This design was run with a modified .lib file in place of the original IHP SG13G2 PDK's. Gate delays, capacitances and power were changed (see the excerpt below), so these are not the results of the original IHP SG13G2. The PDK's .lef, .gds and wire RC files are unchanged.

[src/rtl/acc_datapath_p_if.sv]
// Memory bus between the accumulator datapath (master) and a single-port memory (slave).
interface acc_datapath_p_if #(
  parameter int DATA_W = 16,
  parameter int ADDR_W = 8
);
  logic [ADDR_W-1:0] MemAddr;
  logic [DATA_W-1:0] MemD;
  logic [DATA_W-1:0] MemQ;

  modport master (output MemAddr, output MemD, input MemQ);
  modport slave  (input MemAddr, input MemD, output MemQ);
endinterface

[src/rtl/acc_datapath_p.sv]
// Accumulator-machine datapath: PC/MAR/IR/MDR, NACC accumulators, 8-op ALU, Z/N/C flags.
// Optional relative branching is enabled with `define DP_RELBRANCH_EN.
module acc_datapath_p #(
  parameter int DATA_W = 16,
  parameter int ADDR_W = 8,
  parameter int OP_W   = 8,
  parameter int NACC   = 4,
  localparam int ACCSEL_W = $clog2(NACC)
) (
  input  logic                clk,
  input  logic                rst,
  input  logic                hold,
  input  logic                muxPC,
  input  logic                pc_rel,
  input  logic                muxMAR,
  input  logic                muxACC,
  input  logic                loadPC,
  input  logic                loadMAR,
  input  logic                loadIR,
  input  logic                loadMDR,
  input  logic                loadACC,
  input  logic [ACCSEL_W-1:0] acc_sel,
  input  logic [2:0]          opALU,
  output logic [OP_W-1:0]     opcode,
  output logic                zflag,
  output logic                nflag,
  output logic                cflag,
  acc_datapath_p_if.master    mem
);

  logic [ADDR_W-1:0] r_pc;
  logic [ADDR_W-1:0] r_mar;
  logic [DATA_W-1:0] r_ir;
  logic [DATA_W-1:0] r_mdr;
  logic [DATA_W-1:0] r_acc [NACC];
  logic              r_z;
  logic              r_n;
  logic              r_c;

  logic              w_sel_ok;
  logic [DATA_W-1:0] w_a;
  logic [DATA_W:0]   w_sum;
  logic [DATA_W:0]   w_diff;
  logic [DATA_W-1:0] w_alu;
  logic              w_alu_c;
  logic [DATA_W-1:0] w_wr;
  logic              w_wr_c;
  logic [ADDR_W-1:0] w_ir_addr;
  logic [ADDR_W-1:0] w_pc_next;

  assign w_ir_addr = r_ir[ADDR_W-1:0];
  assign w_sel_ok  = int'(acc_sel) < NACC;

  always_comb begin
    w_a = '0;
    if (w_sel_ok) w_a = r_acc[acc_sel];
  end

  assign w_sum  = {1'b0, w_a} + {1'b0, r_mdr};
  assign w_diff = {1'b0, w_a} - {1'b0, r_mdr};

  always_comb begin
    w_alu   = '0;
    w_alu_c = 1'b0;
    case (opALU)
      3'b000: begin w_alu = w_sum[DATA_W-1:0];  w_alu_c = w_sum[DATA_W];  end
      3'b001: begin w_alu = w_diff[DATA_W-1:0]; w_alu_c = w_diff[DATA_W]; end
      3'b010: w_alu = w_a & r_mdr;
      3'b011: w_alu = w_a | r_mdr;
      3'b100: w_alu = w_a ^ r_mdr;
      3'b101: w_alu = ~w_a;
      3'b110: w_alu = r_mdr;
      3'b111: begin w_alu = {w_a[DATA_W-2:0], 1'b0}; w_alu_c = w_a[DATA_W-1]; end
      default: ;
    endcase
  end

  assign w_wr   = muxACC ? r_mdr : w_alu;
  assign w_wr_c = muxACC ? 1'b0  : w_alu_c;

`ifdef DP_RELBRANCH_EN
  // Offset is already ADDR_W wide, so the sign-extended add mod 2^ADDR_W is a plain add.
  always_comb begin
    w_pc_next = r_pc + 1'b1;
    if (muxPC) w_pc_next = pc_rel ? (r_pc + w_ir_addr) : w_ir_addr;
  end
`else
  logic w_unused_pc_rel;
  assign w_unused_pc_rel = pc_rel;

  always_comb begin
    w_pc_next = r_pc + 1'b1;
    if (muxPC) w_pc_next = w_ir_addr;
  end
`endif

  always_ff @(posedge clk) begin
    if (rst) begin
      r_pc  <= '0;
      r_mar <= '0;
      r_ir  <= '0;
      r_mdr <= '0;
      r_z   <= 1'b0;
      r_n   <= 1'b0;
      r_c   <= 1'b0;
      for (int unsigned i = 0; i < NACC; i++) r_acc[i] <= '0;
    end else if (!hold) begin
      if (loadPC)  r_pc  <= w_pc_next;
      if (loadMAR) r_mar <= muxMAR ? w_ir_addr : r_pc;
      if (loadIR)  r_ir  <= r_mdr;
      if (loadMDR) r_mdr <= mem.MemQ;
      if (loadACC) begin
        // Out-of-range selects drop the data write but still update the flags.
        if (w_sel_ok) r_acc[acc_sel] <= w_wr;
        r_z <= (w_wr == '0);
        r_n <= w_wr[DATA_W-1];
        r_c <= w_wr_c;
      end
    end
  end

  assign opcode      = r_ir[DATA_W-1 -: OP_W];
  assign zflag       = r_z;
  assign nflag       = r_n;
  assign cflag       = r_c;
  assign mem.MemAddr = r_mar;
  assign mem.MemD    = w_a;

endmodule
[src/flat_wrapper.sv]
// flat-port wrapper written by rule: the top's interface ports become plain ports
module acc_datapath_p_flat 
#(
  parameter int DATA_W = 16,
  parameter int ADDR_W = 8,
  parameter int OP_W   = 8,
  parameter int NACC   = 4,
  localparam int ACCSEL_W = $clog2(NACC)
)
  (clk, rst, hold, muxPC, pc_rel, muxMAR, muxACC, loadPC, loadMAR, loadIR, loadMDR, loadACC, acc_sel, opALU, opcode, zflag, nflag, cflag, mem_MemAddr, mem_MemD, mem_MemQ);
  acc_datapath_p_if #(.DATA_W(DATA_W), .ADDR_W(ADDR_W)) mem_i ();
  input  logic clk;
  input  logic rst;
  input  logic hold;
  input  logic muxPC;
  input  logic pc_rel;
  input  logic muxMAR;
  input  logic muxACC;
  input  logic loadPC;
  input  logic loadMAR;
  input  logic loadIR;
  input  logic loadMDR;
  input  logic loadACC;
  input  logic [ACCSEL_W-1:0] acc_sel;
  input  logic [2:0] opALU;
  output logic [OP_W-1:0] opcode;
  output logic zflag;
  output logic nflag;
  output logic cflag;
  output wire logic [$bits(mem_i.MemAddr)-1:0] mem_MemAddr;
  output wire logic [$bits(mem_i.MemD)-1:0] mem_MemD;
  input wire logic [$bits(mem_i.MemQ)-1:0] mem_MemQ;
  assign mem_MemAddr = mem_i.MemAddr;
  assign mem_MemD = mem_i.MemD;
  assign mem_i.MemQ = mem_MemQ;
  acc_datapath_p #(.DATA_W(DATA_W), .ADDR_W(ADDR_W), .OP_W(OP_W), .NACC(NACC)) u_core (.clk(clk), .rst(rst), .hold(hold), .muxPC(muxPC), .pc_rel(pc_rel), .muxMAR(muxMAR), .muxACC(muxACC), .loadPC(loadPC), .loadMAR(loadMAR), .loadIR(loadIR), .loadMDR(loadMDR), .loadACC(loadACC), .acc_sel(acc_sel), .opALU(opALU), .opcode(opcode), .zflag(zflag), .nflag(nflag), .cflag(cflag), .mem(mem_i));
endmodule
[config.mk]
export PLATFORM = ihp-sg13g2
export DESIGN_NAME = acc_datapath_p_flat
export DESIGN_NICKNAME = d
export VERILOG_FILES = /design/src/rtl/acc_datapath_p_if.sv /design/src/rtl/acc_datapath_p.sv /design/src/flat_wrapper.sv
export SDC_FILE = /design/constraint.sdc
export NUM_CORES = 1
export LEC_CHECK = 0
export BUFFER_PORTS_ARGS = -buffer_cell sg13g2_buf_2
export CAP_MARGIN = 20
export CORE_UTILIZATION = 60
export CTS_CLUSTER_DIAMETER = 50
export DETAILED_ROUTE_END_ITERATION = 12
export LIB_FILES = /design/modified/sg13g2_stdcell_typ_1p20V_25C.lib
export PLACE_DENSITY_LB_ADDON = 0.1
export SLEW_MARGIN = 15
export SYNTH_ARGS = -nofsm -noshare
export SYNTH_HDL_FRONTEND = slang
export SYNTH_SLANG_ARGS = --single-unit
export TNS_END_PERCENT = 50
[constraint.sdc]
create_clock -name clk -period 2.01 [get_ports clk]
set_input_delay 0.201 -clock clk [delete_from_list [all_inputs] [get_ports clk]]
set_output_delay 0.201 -clock clk [all_outputs]
set_load 0.01 [all_outputs]
[ihp-sg13g2_excerpts/config.mk]
# Some lines of ihp-sg13g2/config.mk
# The design's config.mk overrides what is set with ?=.
export DONT_USE_CELLS += \
sg13g2_lgcp_1 \
sg13g2_sighold \
sg13g2_slgcp_1 \
sg13g2_dfrbp_2
export IO_PLACER_V ?= Metal2
export IO_PLACER_H ?= Metal3
export MIN_ROUTING_LAYER    ?= Metal2
export MAX_ROUTING_LAYER    ?= Metal5
[ihp-sg13g2_excerpts/tech.lef]
# Some lines of ihp-sg13g2/lef/sg13g2_tech.lef
LAYER Metal2
  TYPE ROUTING ;
  DIRECTION VERTICAL ;
  PITCH 0.48 ;
  WIDTH 0.20 ;
END Metal2
LAYER Metal3
  TYPE ROUTING ;
  DIRECTION HORIZONTAL ;
  PITCH 0.42 ;
  WIDTH 0.20 ;
END Metal3
LAYER Metal4
  TYPE ROUTING ;
  DIRECTION VERTICAL ;
  PITCH 0.48 ;
  WIDTH 0.20 ;
END Metal4
LAYER Metal5
  TYPE ROUTING ;
  DIRECTION HORIZONTAL ;
  PITCH 0.42 ;
  WIDTH 0.20 ;
END Metal5
# Some lines of ihp-sg13g2/lef/sg13g2_stdcell.lef
SITE CoreSite
  CLASS CORE ;
  SIZE 0.48 BY 3.78 ;
END CoreSite
[ihp-sg13g2_excerpts/setRC.tcl]
# Some lines of ihp-sg13g2/setRC.tcl
# Resistance in kohm and capacitance in pF, per um of wire. Final timing uses extracted values instead.
set_layer_rc -layer Metal2 -resistance 2.53519E-03 -capacitance 1.69121E-04
set_layer_rc -layer Metal3 -resistance 1.54329E-03 -capacitance 1.82832E-04
set_layer_rc -layer Metal4 -resistance 6.31424E-04 -capacitance 1.66454E-04
set_layer_rc -layer Metal5 -resistance 6.84051E-04 -capacitance 8.57431E-05
set_wire_rc -signal -resistance 2.07259E-03 -capacitance 1.73072E-04
set_wire_rc -clock -resistance 2.48603E-03 -capacitance 1.44812E-04
[ihp-sg13g2_excerpts/modified/cells.lib]
/* modified .lib (not the original values) */
/* Excerpt of the modified library that the flow read. It holds, for a selection of cell families,
   the type with the most instances after synthesis (run 1). It also covers part of the worst setup
   path after synthesis (run 1). Some of that path's arcs have their delay table, with only the
   index points near the path's slews and loads. Where several tables fit an arc's edges, the
   slowest sets its delay; tables that set no delay on this path are left out. The other tables are
   samples, cut to their first index points. Other cells, attributes and tables are omitted. */
/* /design/modified/sg13g2_stdcell_typ_1p20V_25C.lib (modified) */
library (sg13g2_stdcell_typ_1p20V_25C) {
  delay_model : table_lookup;
  capacitive_load_unit (1,pf);
  leakage_power_unit : "1pW";
  time_unit : "1ns";
  voltage_unit : "1V";
  nom_voltage : 1.2;
  power_lut_template (POWER_7x7ds1) {
    variable_1 : input_transition_time;
    variable_2 : total_output_net_capacitance;
  }
  lu_table_template (TIMING_DELAY_7x7ds1) {
    variable_1 : input_net_transition;
    variable_2 : total_output_net_capacitance;
  }
  power_lut_template (passive_POWER_7x1ds1) {
    variable_1 : input_transition_time;
  }
  cell (sg13g2_a21oi_1) {
    area : 9.072;
    cell_leakage_power : 107.608;
    pin (Y) {
      direction : "output";
      function : "!((A1*A2)+B1)";
    }
    pin (A1) {
      direction : "input";
      capacitance : 0.00340573;
      rise_capacitance : 0.00337409;
      fall_capacitance : 0.00343737;
    }
    pin (A2) {
      direction : "input";
      capacitance : 0.00344592;
      rise_capacitance : 0.00349828;
      fall_capacitance : 0.00339357;
    }
    pin (B1) {
      direction : "input";
      capacitance : 0.00325247;
      rise_capacitance : 0.00333214;
      fall_capacitance : 0.0031728;
    }
  }
  cell (sg13g2_a22oi_1) {
    area : 10.8486;
    pin (Y) {
      direction : "output";
      function : "!((A1*A2)+(B1*B2))";
      timing () {
        related_pin : "A2";
        timing_sense : negative_unate;
        timing_type : combinational;
        when : "(A1 * B1)";
        cell_fall (TIMING_DELAY_7x7ds1) {
          index_1 ("0.0186, 0.0966, 0.174");
          index_2 ("0.001, 0.0234");
          values ( \
            "0.0261264, 0.0774101", \
            "0.0424284, 0.0975694", \
            "0.053519, 0.115206" \
          );
        }
      }
    }
    pin (A1) {
      direction : "input";
      capacitance : 0.00350708;
      rise_capacitance : 0.00348104;
      fall_capacitance : 0.00353311;
    }
    pin (A2) {
      direction : "input";
      capacitance : 0.00349813;
      rise_capacitance : 0.00355618;
      fall_capacitance : 0.00344009;
    }
    pin (B1) {
      direction : "input";
      capacitance : 0.00343279;
      rise_capacitance : 0.00358781;
      fall_capacitance : 0.00327779;
    }
    pin (B2) {
      direction : "input";
      capacitance : 0.00340739;
      rise_capacitance : 0.00347903;
      fall_capacitance : 0.00333576;
    }
  }
  cell (sg13g2_and2_1) {
    area : 9.072;
    cell_leakage_power : 148.619;
    pin (X) {
      direction : "output";
      function : "(A*B)";
      timing () {
        related_pin : "B";
        timing_sense : positive_unate;
        timing_type : combinational;
        cell_fall (TIMING_DELAY_7x7ds1) {
          index_1 ("0.0186, 0.0966");
          index_2 ("0.001, 0.0234, 0.039");
          values ( \
            "0.0436258, 0.0837552, 0.108643", \
            "0.0691298, 0.110062, 0.135052" \
          );
        }
      }
    }
    pin (A) {
      direction : "input";
      capacitance : 0.00205947;
      rise_capacitance : 0.00206094;
      fall_capacitance : 0.002058;
    }
    pin (B) {
      direction : "input";
      capacitance : 0.00205426;
      rise_capacitance : 0.0020975;
      fall_capacitance : 0.00201102;
    }
  }
  cell (sg13g2_buf_1) {
    area : 7.2576;
    cell_leakage_power : 81.6346;
    pin (X) {
      direction : "output";
      function : "A";
    }
    pin (A) {
      direction : "input";
      capacitance : 0.00196915;
      rise_capacitance : 0.00199468;
      fall_capacitance : 0.00194362;
    }
  }
  cell (sg13g2_buf_16) {
    area : 45.36;
    pin (X) {
      direction : "output";
      function : "A";
      timing () {
        related_pin : "A";
        timing_sense : positive_unate;
        timing_type : combinational;
        cell_rise (TIMING_DELAY_7x7ds1) {
          index_1 ("0.0186, 0.0966");
          index_2 ("0.001, 0.3744");
          values ( \
            "0.051492, 0.119547", \
            "0.0861212, 0.155274" \
          );
        }
      }
    }
    pin (A) {
      direction : "input";
      capacitance : 0.0148334;
      rise_capacitance : 0.0150821;
      fall_capacitance : 0.0145847;
    }
  }
  cell (sg13g2_dfrbpq_1) {
    area : 48.9888;
    cell_leakage_power : 352.256;
    pin (Q) {
      direction : "output";
      function : "IQ";
      timing () {
        related_pin : "CLK";
        timing_sense : non_unate;
        timing_type : rising_edge;
        cell_rise (TIMING_DELAY_7x7ds1) {
          index_1 ("0.0186, 0.0966");
          index_2 ("0.001, 0.0234, 0.039");
          values ( \
            "0.143807, 0.203832, 0.243682", \
            "0.178372, 0.238926, 0.278883" \
          );
        }
      }
    }
    pin (CLK) {
      direction : "input";
      capacitance : 0.00229883;
      rise_capacitance : 0.00246456;
      fall_capacitance : 0.00210549;
      internal_power () {
        rise_power (passive_POWER_7x1ds1) {
          index_1 ("0.0186, 0.0966, 0.174");
          values ( \
            "0.0079537, 0.00767556, 0.00769457" \
          );
        }
      }
    }
    pin (D) {
      direction : "input";
      capacitance : 0.00117828;
      rise_capacitance : 0.00116991;
      fall_capacitance : 0.00118667;
    }
    pin (RESET_B) {
      direction : "input";
      capacitance : 0.00422193;
      rise_capacitance : 0.00423017;
      fall_capacitance : 0.00421506;
    }
    ff (IQ,IQN) {
      clear : "RESET_B'";
      clocked_on : "CLK";
      next_state : "D";
    }
  }
  cell (sg13g2_inv_1) {
    area : 5.4432;
    cell_leakage_power : 39.062;
    pin (Y) {
      direction : "output";
      function : "!(A)";
      timing () {
        related_pin : "A";
        timing_sense : negative_unate;
        timing_type : combinational;
        cell_rise (TIMING_DELAY_7x7ds1) {
          index_1 ("0.0186, 0.0966");
          index_2 ("0.001, 0.0234");
          values ( \
            "0.0123388, 0.0509381", \
            "0.0239, 0.0764274" \
          );
        }
      }
    }
    pin (A) {
      direction : "input";
      capacitance : 0.00232263;
      rise_capacitance : 0.00236455;
      fall_capacitance : 0.00228073;
    }
  }
  cell (sg13g2_mux2_1) {
    area : 18.144;
    cell_leakage_power : 214.315;
    pin (X) {
      direction : "output";
      function : "(!S*A0)+(S*A1)";
    }
    pin (A0) {
      direction : "input";
      capacitance : 0.00219663;
      rise_capacitance : 0.00223018;
      fall_capacitance : 0.00216308;
    }
    pin (A1) {
      direction : "input";
      capacitance : 0.00227884;
      rise_capacitance : 0.00231225;
      fall_capacitance : 0.00224543;
    }
    pin (S) {
      direction : "input";
      capacitance : 0.00398974;
      rise_capacitance : 0.00402631;
      fall_capacitance : 0.00395318;
    }
  }
  cell (sg13g2_mux4_1) {
    area : 38.1024;
    pin (X) {
      direction : "output";
      function : "(A0*(!S0*!S1))+(A1*(S0*!S1))+(A2*(!S0*S1))+(A3*(S0*S1))";
      timing () {
        related_pin : "S0";
        timing_sense : negative_unate;
        timing_type : combinational;
        when : "(A2 * !A3 * S1)";
        cell_fall (TIMING_DELAY_7x7ds1) {
          index_1 ("0.0186, 0.0966");
          index_2 ("0.001, 0.0234, 0.039");
          values ( \
            "0.15392, 0.217865, 0.249644", \
            "0.185198, 0.249032, 0.280896" \
          );
        }
      }
    }
    pin (A0) {
      direction : "input";
      capacitance : 0.0021981;
      rise_capacitance : 0.00223245;
      fall_capacitance : 0.00216375;
    }
    pin (A1) {
      direction : "input";
      capacitance : 0.00218019;
      rise_capacitance : 0.00221243;
      fall_capacitance : 0.00214796;
    }
    pin (A2) {
      direction : "input";
      capacitance : 0.00219703;
      rise_capacitance : 0.00223001;
      fall_capacitance : 0.00216405;
    }
    pin (A3) {
      direction : "input";
      capacitance : 0.00224582;
      rise_capacitance : 0.00227788;
      fall_capacitance : 0.00221375;
    }
    pin (S0) {
      direction : "input";
      capacitance : 0.00651654;
      rise_capacitance : 0.00776622;
      fall_capacitance : 0.00526685;
    }
    pin (S1) {
      direction : "input";
      capacitance : 0.00396426;
      rise_capacitance : 0.00400791;
      fall_capacitance : 0.00392061;
    }
  }
  cell (sg13g2_nand2_1) {
    area : 7.2576;
    cell_leakage_power : 41.4353;
    pin (Y) {
      direction : "output";
      function : "!(A*B)";
      internal_power () {
        related_pin : "B";
        rise_power (POWER_7x7ds1) {
          index_1 ("0.0186, 0.0966");
          index_2 ("0.001, 0.0234, 0.039");
          values ( \
            "0.00163043, 0.00175375, 0.00173312", \
            "0.00150292, 0.00163996, 0.00164431" \
          );
        }
      }
    }
    pin (A) {
      direction : "input";
      capacitance : 0.00253962;
      rise_capacitance : 0.00257632;
      fall_capacitance : 0.00250291;
    }
    pin (B) {
      direction : "input";
      capacitance : 0.00262075;
      rise_capacitance : 0.00272451;
      fall_capacitance : 0.00251698;
    }
  }
  cell (sg13g2_nand3_1) {
    area : 9.072;
    pin (Y) {
      direction : "output";
      function : "!(A*B*C)";
      timing () {
        related_pin : "C";
        timing_sense : negative_unate;
        timing_type : combinational;
        cell_fall (TIMING_DELAY_7x7ds1) {
          index_1 ("0.0186, 0.0966");
          index_2 ("0.001, 0.0234");
          values ( \
            "0.0480069, 0.161711", \
            "0.06963, 0.187961" \
          );
        }
      }
    }
    pin (A) {
      direction : "input";
      capacitance : 0.0025342;
      rise_capacitance : 0.00256585;
      fall_capacitance : 0.00250254;
    }
    pin (B) {
      direction : "input";
      capacitance : 0.00264835;
      rise_capacitance : 0.00274112;
      fall_capacitance : 0.00255558;
    }
    pin (C) {
      direction : "input";
      capacitance : 0.00262167;
      rise_capacitance : 0.00272822;
      fall_capacitance : 0.00251512;
    }
  }
  cell (sg13g2_nor2_1) {
    area : 7.2576;
    cell_leakage_power : 58.8757;
    pin (Y) {
      direction : "output";
      function : "!(A+B)";
    }
    pin (A) {
      direction : "input";
      capacitance : 0.00228051;
      rise_capacitance : 0.00225914;
      fall_capacitance : 0.00230189;
    }
    pin (B) {
      direction : "input";
      capacitance : 0.00218929;
      rise_capacitance : 0.00224458;
      fall_capacitance : 0.00213401;
    }
  }
  cell (sg13g2_nor3_2) {
    area : 16.3296;
    pin (Y) {
      direction : "output";
      function : "!(A+B+C)";
      timing () {
        related_pin : "A";
        timing_sense : negative_unate;
        timing_type : combinational;
        cell_rise (TIMING_DELAY_7x7ds1) {
          index_1 ("0.0186, 0.0966");
          index_2 ("0.001, 0.0468");
          values ( \
            "0.0635366, 0.249807", \
            "0.0863503, 0.274703" \
          );
        }
      }
    }
    pin (A) {
      direction : "input";
      capacitance : 0.00431977;
      rise_capacitance : 0.00427043;
      fall_capacitance : 0.0043691;
    }
    pin (B) {
      direction : "input";
      capacitance : 0.00431385;
      rise_capacitance : 0.00431261;
      fall_capacitance : 0.00431508;
    }
    pin (C) {
      direction : "input";
      capacitance : 0.00417889;
      rise_capacitance : 0.00430736;
      fall_capacitance : 0.0040504;
    }
  }
  cell (sg13g2_o21ai_1) {
    area : 9.072;
    cell_leakage_power : 84.8488;
    pin (Y) {
      direction : "output";
      function : "!((A1+A2)*B1)";
      timing () {
        related_pin : "A1";
        timing_sense : negative_unate;
        timing_type : combinational;
        cell_rise (TIMING_DELAY_7x7ds1) {
          index_1 ("0.0186, 0.0966, 0.174");
          index_2 ("0.001, 0.0234");
          values ( \
            "0.0554784, 0.18561", \
            "0.0791391, 0.212507", \
            "0.0945237, 0.235525" \
          );
        }
      }
      internal_power () {
        related_pin : "B1";
        rise_power (POWER_7x7ds1) {
          index_1 ("0.0186, 0.0966, 0.174");
          index_2 ("0.001, 0.0234, 0.039");
          values ( \
            "0.0012946, 0.00168719, 0.00168136", \
            "0.00117737, 0.00150676, 0.00153655", \
            "0.00129071, 0.00139619, 0.00150042" \
          );
        }
      }
    }
    pin (A1) {
      direction : "input";
      capacitance : 0.00286582;
      rise_capacitance : 0.00294455;
      fall_capacitance : 0.00278708;
    }
    pin (A2) {
      direction : "input";
      capacitance : 0.00283951;
      rise_capacitance : 0.00299841;
      fall_capacitance : 0.00268061;
    }
    pin (B1) {
      direction : "input";
      capacitance : 0.00272819;
      rise_capacitance : 0.00280468;
      fall_capacitance : 0.00265169;
    }
  }
  cell (sg13g2_or2_1) {
    area : 9.072;
    cell_leakage_power : 93.0649;
    pin (X) {
      direction : "output";
      function : "(A+B)";
      timing () {
        related_pin : "A";
        timing_sense : positive_unate;
        timing_type : combinational;
        cell_rise (TIMING_DELAY_7x7ds1) {
          index_1 ("0.0186, 0.0966");
          index_2 ("0.001, 0.0234");
          values ( \
            "0.0360747, 0.0782982", \
            "0.0598595, 0.102418" \
          );
        }
      }
    }
    pin (A) {
      direction : "input";
      capacitance : 0.00227125;
      rise_capacitance : 0.00226256;
      fall_capacitance : 0.00227993;
    }
    pin (B) {
      direction : "input";
      capacitance : 0.00211335;
      rise_capacitance : 0.00216104;
      fall_capacitance : 0.00206565;
    }
  }
  cell (sg13g2_tiehi) {
    area : 7.2576;
    cell_leakage_power : 39.4849;
    pin (L_HI) {
      direction : "output";
      function : "1";
    }
  }
  cell (sg13g2_xnor2_1) {
    area : 14.5152;
    cell_leakage_power : 116.86;
    pin (Y) {
      direction : "output";
      function : "!(A^B)";
      timing () {
        related_pin : "A";
        timing_sense : non_unate;
        timing_type : combinational;
        cell_rise (TIMING_DELAY_7x7ds1) {
          index_1 ("0.0186, 0.0966, 0.174");
          index_2 ("0.001, 0.0234");
          values ( \
            "0.041341, 0.141675", \
            "0.0622727, 0.166123", \
            "0.0752759, 0.187239" \
          );
        }
      }
    }
    pin (A) {
      direction : "input";
      capacitance : 0.00517205;
      rise_capacitance : 0.00520258;
      fall_capacitance : 0.00514151;
    }
    pin (B) {
      direction : "input";
      capacitance : 0.00468125;
      rise_capacitance : 0.00470084;
      fall_capacitance : 0.00466165;
    }
  }
}
The following results are with the modified .lib, not the original.
* Use of the excerpt's cells after synthesis (run 1)
Instances and area:
- nand2_1 | count 170, area 1233.8 sq um
- o21ai_1 | count 149, area 1351.7 sq um
- dfrbpq_1 | count 115, area 5633.7 sq um
- buf_1 | count 114, area 827.4 sq um
- a21oi_1 | count 97, area 880.0 sq um
- nor2_1 | count 84, area 609.6 sq um
- inv_1 | count 41, area 223.2 sq um
- a22oi_1 | count 39, area 423.1 sq um
- nand3_1 | count 32, area 290.3 sq um
- and2_1 | count 26, area 235.9 sq um
- mux2_1 | count 19, area 344.7 sq um
- mux4_1 | count 16, area 609.6 sq um
- xnor2_1 | count 13, area 188.7 sq um
- or2_1 | count 9, area 81.6 sq um
- buf_16 | count 2, area 90.7 sq um
- nor3_2 | count 2, area 32.7 sq um
- tiehi | count 1, area 7.3 sq um
- types not in the excerpt (24) | count 253, area 2982.9 sq um
- all cells | count 1182, area 16046.9 sq um

* Cell delays on the worst setup path before layout (run 1)
Ideal clock, no wire load.
Launch: path kind input port to flip-flop, input arrival 0.2010 ns
Arcs:
- buf_16 | pins A->X, edges rise->rise, slew at the input 0.0000 ns, output load 0.0384 pF, arc delay 0.0500 ns
- mux4_1 | pins S0->X, edges rise->fall, slew at the input 0.0209 ns, output load 0.0073 pF, arc delay 0.1729 ns
- buf_8 | pins A->X, edges fall->fall, slew at the input 0.0409 ns, output load 0.0319 pF, arc delay 0.0778 ns
- and2_1 | pins B->X, edges fall->fall, slew at the input 0.0259 ns, output load 0.0031 pF, arc delay 0.0498 ns
- buf_4 | pins A->X, edges fall->fall, slew at the input 0.0157 ns, output load 0.0098 pF, arc delay 0.0618 ns
- nand2b_2 | pins A_N->Y, edges fall->fall, slew at the input 0.0209 ns, output load 0.0056 pF, arc delay 0.0804 ns
- o21ai_1 | pins A1->Y, edges fall->rise, slew at the input 0.0280 ns, output load 0.0023 pF, arc delay 0.0660 ns
- buf_2 | pins A->X, edges rise->rise, slew at the input 0.0554 ns, output load 0.0142 pF, arc delay 0.0866 ns
- a21o_2 | pins A1->X, edges rise->rise, slew at the input 0.0386 ns, output load 0.0120 pF, arc delay 0.0619 ns
- a22oi_1 | pins A2->Y, edges rise->fall, slew at the input 0.0230 ns, output load 0.0067 pF, arc delay 0.0402 ns
- nor3_2 | pins A->Y, edges fall->rise, slew at the input 0.0415 ns, output load 0.0106 pF, arc delay 0.1093 ns
- mux2_1 | pins S->X, edges rise->fall, slew at the input 0.0983 ns, output load 0.0027 pF, arc delay 0.1402 ns
- o21ai_1 | pins A2->Y, edges fall->rise, slew at the input 0.0275 ns, output load 0.0027 pF, arc delay 0.0615 ns
- nand3_1 | pins C->Y, edges rise->fall, slew at the input 0.0541 ns, output load 0.0026 pF, arc delay 0.0664 ns
- o21ai_1 | pins B1->Y, edges fall->rise, slew at the input 0.0418 ns, output load 0.0023 pF, arc delay 0.0317 ns
- buf_2 | pins A->X, edges rise->rise, slew at the input 0.0539 ns, output load 0.0177 pF, arc delay 0.0909 ns
- nand4_1 | pins B->Y, edges rise->fall, slew at the input 0.0447 ns, output load 0.0027 pF, arc delay 0.0784 ns
- o21ai_1 | pins A2->Y, edges fall->rise, slew at the input 0.0597 ns, output load 0.0012 pF, arc delay 0.0624 ns
End of the path: arrival time 1.5891 ns, data required time 1.8959 ns, path slack 0.3068 ns

The following results are with the modified .lib, not the original.
==> results of run 1 <==
==> through the flow <==
stage,util,instances,power [uW],setup WS (ns),setup TNS (ns)
after CTS,0.743,1480,5340,0.214,0
after global routing,0.749,1490,5560,0.0263,0
final,0.749,1490,5360,0.187,0
after global placement,0.680,1415,2900,-0.00110,-0.00110
after floorplan,-,1296,2730,0.307,0
after detailed placement,0.680,1415,2910,-0.0352,-0.215
==> registers in the layout, indices dropped and copies added, names as in the netlist <==
register / count
u_core.cflag: 1
u_core.mem.MemAddr: 8
u_core.r_ir: 16
u_core.zflag: 1
u_core.nflag: 1
u_core.r_mdr: 16
u_core.r_acc: 64
u_core.r_pc: 8
==> kinds of logic after synthesis <==
logic type / Yosys count
other cells: 1
simple gates: 491
mux: 35
flops: 115
compound gates: 336
buf+inv: 185
xor+xnor: 19
==> Yosys cell counts, drive strengths merged <==
cell,count,area (um^2)
a22oi,39,423
nand2,173,1270
xor2,6,87.1
and4,3,43.5
a21o,23,294
nor3,30,287
nand3,32,290
and3,4,50.8
nand3b,37,470
o21ai,149,1350
mux2,19,345
mux4,16,610
or2,9,81.6
a21oi,98,894
and2,27,247
tiehi,1,7.26
or3,6,76.2
xnor2,13,189
nor4,11,152
dfrbpq,115,5630
a221oi,27,392
nor2,88,653
inv,42,230
nor2b,28,254
nand2b,28,259
buf,143,1290
or4,2,29.0
nand4,13,142
==> critical path, delay by kind of cell (launching register included) <==
family                    cells  cell delay, ns
AOI/OAI and AO/OA             6            0.66
and+or+nand+nor               5            0.44
muxes                         1            0.24
DFF                           1            0.16
buffers and inverters         1            0.12
xor gates and xnor gates      1            0.07
==> placed cells by master (no fill, tap or decap), types with 39 or more instances in the layout <==
master / synthesis / routed
a21oi_1: 97 / 97
a22oi_1: 39 / 39
buf_1: 114 / 184
buf_2: 14 / 78
dfrbpq_1: 115 / 115
inv_1: 41 / 54
nand2_1: 170 / 170
nor2_1: 84 / 84
o21ai_1: 149 / 149
tiehi: 1 / 115
==> layer usage <==
layer   up-vias  global-route usage
Metal5        -                   0
Metal1     4691                   -
Metal3      419               0.195
Metal4        9             0.00482
Metal2     4273               0.319
==> area by class of cell <==
type / instances / area share
multi-input combinational: 881 / 0.458
sequential: 115 / 0.290
timing repair buffer: 275 / 0.116
clock buffer: 49 / 0.0775
tie: 115 / 0.0430
inverter: 42 / 0.0119
clock inverter: 13 / 0.00364
==> power by group <==
group / total, uW / internal (uW) / switching (uW)
registers: 2300 / 2280 / 24.3
clock network: 2430 / 1560 / 863
logic: 628 / 218 / 409
==> how the worst max path moves through the flow <==
stage,start,endpoint,slack (ns),depth (start not counted)
5_1_grt,u_core.r_acc[2][1]$_SDFFCE_PN0P_,u_core.zflag$_SDFFE_PP0P_,0.03,14
4_1_cts,u_core.r_acc[2][1]$_SDFFCE_PN0P_,u_core.nflag$_SDFFE_PP0P_,0.21,14
2_1_floorplan,acc_sel[0],u_core.zflag$_SDFFE_PP0P_,0.31,18
3_5_place_dp,acc_sel[0],u_core.r_acc[0][7]$_SDFFCE_PN0P_,-0.04,17
3_3_place_gp,acc_sel[0],u_core.r_acc[0][7]$_SDFFCE_PN0P_,-0.001,16
6_report,u_core.r_acc[3][1]$_DFFE_PP_,u_core.zflag$_SDFFE_PP0P_,0.19,14
==> impl_metrics.py, run 1 <==
metrics = {
    "run_status": {
        "status": "finished with violations",
        "violations": "fanout limit",
    },
    "synth": {
        "ys_types": 41,
        "syn_inst": 1182,
        "ys_seq_area_frac": 0.351,
        "synth_simple_gate_area_share": 0.268,
        "synth_xor_area_frac": 0.0172,
        "synth_compound_area_frac": 0.209,
        "synth_area_um2": 16000,
        "synth_mux_area_frac": 0.0595,
        "ys_ff_latch": 115,
        "synth_comb_area_leader": "simple AND/OR/NAND/NOR gates",
        "syn_avg_cell_area_um2": 13.6,
        "ys_warn_count": 1,
    },
    "route": {
        "drt_wl_total_um": 37400,
        "wl_per_cell_um": 25.1,
        "vias": 9392,
        "wl_metal2_um": 18400,
        "routed.top_layer": "Metal5",
        "firstDrtPassIters": 5,
        "drtAntennaViolNets": 0,
        "route.metal3.wl_um": 16200,
        "drt_iter0_drc": 607,
        "wl_metal4_um": 2730,
        "via_per_inst": 6.30,
        "route.detailed.drc": 0,
    },
    "setup_path": {
        "crit-reg2reg-launch": "u_core.r_acc[3][1]$_DFFE_PP_",
        "cp-start-kind": "flop",
        "crit_path_cell_trace": "mux4_1 > nor2_1 > a221oi_1 > o21ai_1 > buf_1 > nand3_1 > nand3_1 > xnor2_1 > o21ai_1 > o21ai_1 > o21ai_1 > nor4_2 > nand4_1 > o21ai_1",
        "crit_type": "reg2reg",
        "r2r-end": "u_core.zflag$_SDFFE_PP0P_",
        "cp.arrival_ns": 2.02,
        "cp_max_fo": 6,
        "critical_path.slowest_cell": "mux4_1",
        "crit_path_frequent_cell": "o21ai_1",
        "r2r_cells": 14,
        "critPathCaptureType": "flop",
        "r2r_setup_slack_ns": 0.19,
        "required_ns": 2.21,
        "cp_slowest_stage_delay_ns": 0.24,
    },
    "cts": {
        "cts_buffers": 49,
        "cts-resized-gates": 0,
        "cts_root_buf": "buf_8",
        "clockBufferDepth": 3,
        "htreeDepth": 5,
        "cts_sinks": 115,
        "insertion_delay_ns": 0.32,
        "cts_tree": "built",
        "cts_setup_buffers": 0,
        "postCtsHoldBufs": 3,
        "path_clk_slew_ns": 0.02,
    },
    "place": {
        "hpwl_um": 28800,
        "gp_congestion": 0.485,
        "place_area_um2": 17600,
        "io_buffers": 66,
    },
    "sta": {
        "fmax_mhz": 548,
        "finalCriticalPeriod_ns": 1.82,
        "period_share": 0.907,
        "relSlewSlack": 0.842,
        "setup_viol": 0,
        "slew_viol_final": 0,
        "drv_fanout": 1,
        "rsz0062_at_grt": "no",
        "hold_viol": 0,
        "worst_slew_pin_slew_ns": 0.397,
        "timing.hold.ws_ns": 0.0206,
        "fin_skew_ns": 0.00476,
    },
    "pwr": {
        "leakage_uw": 0.364,
        "pwr_density_cell_nw_per_um2": 276,
        "ir_worst_vdd_uv": 7190,
    },
    "worst_hold_path": {
        "worstHoldEndpoint": "u_core.r_mdr[4]$_SDFFE_PP0P_",
        "hold_class": "in2reg",
        "holdCritStartpoint": "mem_MemQ[4]",
        "min_path_cells": 3,
    },
    "die": {
        "pin_count": 68,
        "die_x_um": 199,
        "start_util": 0.619,
        "fp-row-count": 42,
        "n_tap_cell": 0,
        "chipHeight_um": 199,
        "die_area_um2": 39400,
        "coreArea_um2": 25900,
    },
    "finish": {
        "drive_gt1_frac": 0.0966,
        "final_area_um2": 19400,
        "fillers": 1216,
        "multi_input_area_um2": 8890,
        "regArea_um2": 5630,
        "antennaDiodeCount": 0,
        "nets": 1512,
        "syn_to_final_growth_pct": 21.0,
    },
    "global_routing": {
        "grt_pass1_wl_um": 58400,
        "grt_max_degree": 17,
        "gr-usage-all-layers": 0.126,
        "grt_remaining_overflow": 0,
        "antenna_found_initial": 0,
        "first_global_vias": 9039,
    },
    "run": {
        "maxCapViolations": 0,
    },
}
No activity file was read; power rests on OpenSTA's default activity.
==> run 2: changes to the inputs <==
--- a/config.mk
+++ b/config.mk
@@ -7,7 +7,7 @@
 export LEC_CHECK = 0
 export BUFFER_PORTS_ARGS = -buffer_cell sg13g2_buf_2
 export CAP_MARGIN = 20
-export CORE_UTILIZATION = 60
+export CORE_UTILIZATION = 62
 export CTS_CLUSTER_DIAMETER = 50
 export DETAILED_ROUTE_END_ITERATION = 12
 export LIB_FILES = /design/modified/sg13g2_stdcell_typ_1p20V_25C.lib
The following results are with the modified .lib, not the original.
==> impl_metrics.py, run 2 (same netlist as run 1, synthesis figures left out) <==
metrics = {
    "route": {
        "firstDrtPassIters": 5,
        "route.detailed.drc": 0,
        "wl_per_cell_um": 25.1,
        "drt_wl_total_um": 36800,
        "drtAntennaViolNets": 0,
        "drt_iter0_drc": 851,
        "vias": 9198,
        "via_per_inst": 6.27,
    },
    "sta": {
        "setup_slack_ns": 0.162,
        "timing.hold.ws_ns": 0.0169,
        "fin_tns_setup_ns": 0,
        "relSlewSlack": 0.859,
        "finalCriticalPeriod_ns": 1.85,
        "drv_fanout": 1,
        "rsz0062_at_grt": "no",
        "slew_viol_final": 0,
        "setup_viol": 0,
        "worst_slew_pin_slew_ns": 0.355,
        "fin_skew_ns": 0.0196,
        "hold_viol": 0,
        "period_share": 0.919,
        "fmax_mhz": 541,
    },
    "cts": {
        "htreeDepth": 5,
        "cts-resized-gates": 0,
        "insertion_delay_ns": 0.33,
        "path_clk_slew_ns": 0.02,
        "postCtsHoldBufs": 5,
        "cts_sinks": 115,
        "clockBufferDepth": 3,
        "cts_root_buf": "buf_8",
        "cts_buffers": 49,
        "cts_tree": "built",
        "cts_setup_buffers": 0,
    },
    "finish": {
        "largest_reg_flops": 64,
        "mostFrequentLayoutCells": "nand2_1, buf_1, o21ai_1",
        "regArea_um2": 5630,
        "drive_gt1_frac": 0.0988,
        "regMostFlops": "u_core.r_acc",
        "antennaDiodeCount": 0,
        "final_cell_count_no_fill": 1467,
        "final_common_cell": "nand2_1",
        "fillers": 1161,
        "reg_top3": "u_core.r_acc (64), u_core.r_ir (16), u_core.r_mdr (16)",
        "nets": 1489,
        "multi_input_area_um2": 8890,
        "syn_to_final_growth_pct": 19.6,
    },
    "die": {
        "start_util": 0.631,
        "die_x_um": 196,
        "chipHeight_um": 196,
        "n_tap_cell": 0,
        "coreArea_um2": 25500,
        "fp-row-count": 42,
        "pin_count": 68,
        "die_area_um2": 38400,
    },
    "run_status": {
        "violations": "fanout limit",
        "status": "finished with violations",
    },
    "global_routing": {
        "metal4_usage": 0.00579,
        "grt_max_degree": 17,
        "antenna_found_initial": 0,
        "use_metal2": 0.323,
        "busiest_layer": "Metal2",
        "grt_remaining_overflow": 0,
        "gr-usage-all-layers": 0.127,
        "grt_pass1_wl_um": 58000,
        "metal3_usage": 0.196,
        "first_global_vias": 8939,
    },
    "place": {
        "io_buffers": 66,
        "gp_congestion": 0.516,
        "place_ws_ns": -0.0367,
        "hpwl_um": 28300,
        "dp_cells": 1399,
    },
    "setup_path": {
        "cp_max_fo": 7,
        "cp-start-kind": "flop",
        "required_ns": 2.23,
        "cp.arrival_ns": 2.06,
        "critPathCaptureType": "flop",
        "crit_type": "reg2reg",
        "r2r_setup_slack_ns": 0.16,
    },
    "pwr": {
        "leakage_uw": 0.356,
        "power.total_uw": 5330,
        "ir_worst_vdd_uv": 5410,
        "pwr_density_cell_nw_per_um2": 278,
    },
    "run": {
        "maxCapViolations": 0,
    },
    "worst_hold_path": {
        "hold_class": "in2reg",
    },
}
## run 2: where the power goes
part           switching, uW  internal, uW
Sequential              22.6          2280
Combinational            409           208
Clock                    850          1570
## run 2: worst paths after layout
path                                 from                           end  cells after the start
max          u_core.r_acc[3][1]$_DFFE_PP_     u_core.nflag$_SDFFE_PP0P_                     14
min                           mem_MemQ[8]  u_core.r_mdr[8]$_SDFFE_PP0P_                      3
min reg2reg  u_core.r_ir[15]$_SDFFE_PP0P_  u_core.r_ir[15]$_SDFFE_PP0P_                      2
max reg2reg  u_core.r_acc[3][1]$_DFFE_PP_     u_core.nflag$_SDFFE_PP0P_                     14
## run 2: layout make-up
class / instances / share of cell area
sequential: 115 / 0.294
clock inverter: 13 / 0.00369
clock buffer: 49 / 0.0784
tie: 115 / 0.0435
multi-input combinational: 881 / 0.463
timing repair buffer: 252 / 0.106
inverter: 42 / 0.0120
## run 2: per-stage QoR
step	area, um^2	util
after floorplan	16900	-
after global placement	17500	0.688
after detailed placement	17500	0.688
after CTS	19200	0.753
after global routing	19200	0.754
final	19200	0.754
## run 2: layer usage
layer,vias up,part of all wire,wire length [um]
Metal5,-,0.0015,55
Metal4,9,0.066,2440
Metal3,389,0.43,15900
Metal2,4158,0.50,18300
Metal1,4642,-,-
## run 2: critical path: stages, from the launching register on
cell	delay [ns]
dfrbpq_1	0.16
mux4_1	0.23
nor2_1	0.11
a221oi_1	0.06
o21ai_1	0.21
a21o_2	0.11
a22oi_1	0.05
nor3_2	0.13
mux2_1	0.15
o21ai_1	0.10
nand3_1	0.11
o21ai_1	0.07
buf_2	0.13
o21ai_1	0.05
nor2b_1	0.06
==> run 3: changes to the inputs <==
--- a/config.mk
+++ b/config.mk
@@ -7,11 +7,13 @@
 export LEC_CHECK = 0
 export BUFFER_PORTS_ARGS = -buffer_cell sg13g2_buf_2
 export CAP_MARGIN = 20
-export CORE_UTILIZATION = 62
+export CORE_UTILIZATION = 50
 export CTS_CLUSTER_DIAMETER = 50
+export CTS_CLUSTER_SIZE = 6
 export DETAILED_ROUTE_END_ITERATION = 12
 export LIB_FILES = /design/modified/sg13g2_stdcell_typ_1p20V_25C.lib
 export PLACE_DENSITY_LB_ADDON = 0.1
+export RECOVER_POWER = 50
 export SLEW_MARGIN = 15
 export SYNTH_ARGS = -nofsm -noshare
 export SYNTH_HDL_FRONTEND = slang
The following results are with the modified .lib, not the original.
==> impl_metrics.py, run 3 (same netlist as run 1, synthesis figures left out) <==
metrics = {
    "setup_path": {
        "cp_max_fo": 6,
        "cp_slowest_stage_delay_ns": 0.22,
        "critical_path.slowest_cell": "mux4_1",
        "cp.arrival_ns": 2.04,
        "cp_top_family": "compound AO/OA/AOI/OAI gates",
        "critPathBufInv": 3,
        "crit_type": "reg2reg",
        "crit_path_frequent_cell": "o21ai_1",
        "cp-start-kind": "flop",
        "critPathCaptureType": "flop",
        "crit_path_cell_trace": "mux4_1 > buf_1 > nor2_2 > o21ai_1 > a221oi_1 > buf_2 > inv_2 > o21ai_1 > xor2_1 > nor3_1 > o21ai_1 > nand2_1 > o21ai_1",
        "required_ns": 2.20,
    },
    "route": {
        "drt_iter0_drc": 656,
        "vias": 9149,
        "firstDrtPassIters": 5,
        "drt_wl_total_um": 37800,
        "drtAntennaViolNets": 0,
        "wl_per_cell_um": 25.6,
        "route.detailed.drc": 0,
        "via_per_inst": 6.21,
    },
    "finish": {
        "antennaDiodeCount": 0,
        "reg_top3": "u_core.r_acc (64), u_core.r_ir (16), u_core.r_mdr (16)",
        "postLayoutCoreUtil": 0.606,
        "final_cell_count_no_fill": 1474,
        "largest_reg_flops": 64,
        "mostFrequentLayoutCells": "buf_1, nand2_1, o21ai_1",
        "final_common_cell": "buf_1",
        "drive_gt1_frac": 0.0896,
        "nets": 1496,
        "syn_to_final_growth_pct": 19.8,
        "regMostFlops": "u_core.r_acc",
    },
    "run_status": {
        "status": "finished with violations",
        "violations": "fanout limit",
    },
    "run": {
        "maxCapViolations": 0,
    },
    "global_routing": {
        "antenna_found_initial": 0,
        "first_global_vias": 8938,
        "grt_max_degree": 17,
        "grt_pass1_wl_um": 59000,
        "gr-usage-all-layers": 0.110,
        "grt_remaining_overflow": 0,
    },
    "pwr": {
        "pwr_density_cell_nw_per_um2": 280,
        "ir_worst_vdd_uv": 5420,
        "leakage_uw": 0.605,
        "power.total_uw": 5390,
    },
    "sta": {
        "setup_viol": 0,
        "fmax_mhz": 540,
        "slew_viol_final": 0,
        "rsz0062_at_grt": "yes",
        "period_share": 0.922,
        "finalCriticalPeriod_ns": 1.85,
        "setup_slack_ns": 0.157,
        "relSlewSlack": 0.858,
        "worst_slew_pin_slew_ns": 0.355,
        "hold_viol": 0,
        "fin_skew_ns": 0.0278,
        "timing.hold.ws_ns": 0.0240,
        "drv_fanout": 1,
    },
    "die": {
        "coreArea_um2": 31700,
        "fp-row-count": 47,
        "start_util": 0.506,
        "n_tap_cell": 0,
        "pin_count": 68,
        "chipHeight_um": 214,
        "die_area_um2": 45900,
        "die_x_um": 214,
    },
    "cts": {
        "cts_buffers": 49,
        "htreeDepth": 5,
        "cts_tree": "built",
        "cts_sinks": 115,
        "insertion_delay_ns": 0.33,
        "cts_root_buf": "buf_8",
        "path_clk_slew_ns": 0.03,
        "clockBufferDepth": 3,
    },
    "place": {
        "io_buffers": 66,
        "place_ws_ns": -0.0417,
        "dp_cells": 1395,
        "hpwl_um": 29500,
        "gp_congestion": 0.476,
    },
    "worst_hold_path": {
        "hold_class": "in2reg",
    },
}
-- run 3: changes by cell type in the layout (fill, tap and decap cells not counted), sizes merged --
cell	before	now
buf	295	303
dlygate4sd3	6	5
-- run 3: final timing paths --
check,from,to,slack [ns],cells after the start
setup / recovery,u_core.r_acc[3][1]$_DFFE_PP_,u_core.r_acc[1][7]$_SDFFCE_PN0P_,0.16,13
hold / removal,mem_MemQ[6],u_core.r_mdr[6]$_SDFFE_PP0P_,0.02,3
setup reg to reg,u_core.r_acc[3][1]$_DFFE_PP_,u_core.r_acc[1][7]$_SDFFCE_PN0P_,0.16,13
hold reg to reg,u_core.r_ir[13]$_SDFFE_PP0P_,u_core.r_ir[13]$_SDFFE_PP0P_,0.24,2
-- run 3: where the power goes --
part           total, uW  switching [uW]  internal (uW)
clock               2470             902           1570
combinational        621             409            211
sequential          2300            23.8           2270
total               5390            1330           4050
-- run 3: worst register-to-register path, stage by stage, from the launching register on --
cell and delay (ns):
dfrbpq_2 0.17, mux4_1 0.22, buf_1 0.09, nor2_2 0.06
o21ai_1 0.09, a221oi_1 0.17, buf_2 0.14, inv_2 0.02
o21ai_1 0.11, xor2_1 0.12, nor3_1 0.05, o21ai_1 0.19
nand2_1 0.19, o21ai_1 0.10
-- run 3: what timing repair did --
item / in CTS / in global routing
endpoints found under the hold margin: 3 / 2
resized for setup: 0 / 8
hold buffers: 3 / 2
setup buffers: 0 / 12
setup endpoints to repair: 0 / 1
-- run 3: layer usage --
layer,global-route usage,vias to the layer above,wire length [um]
Metal1,-,4657,-
Metal2,0.270,4170,18600
Metal3,0.179,316,17200
Metal4,0.00184,6,1870
Metal5,0,-,53
-- run 3: cell type report --
type                            count  area [um^2]
Multi-Input combinational cell    881         8910
Inverter                           42          232
Fill cell                        1771        12500
Clock inverter                     13         70.8
Clock buffer                       49         1500
Sequential cell                   115         5640
Timing Repair Buffer              259         2030
Tie cell                          115          835
-- run 3: through the flow --
stage | TNS [ns] | instance area (um^2)
final | 0 | 19200
after global routing | -0.0447 | 19200
after global placement | 0 | 17500
after detailed placement | -0.0558 | 17500
after floorplan | 0 | 16900
after CTS | 0 | 19100
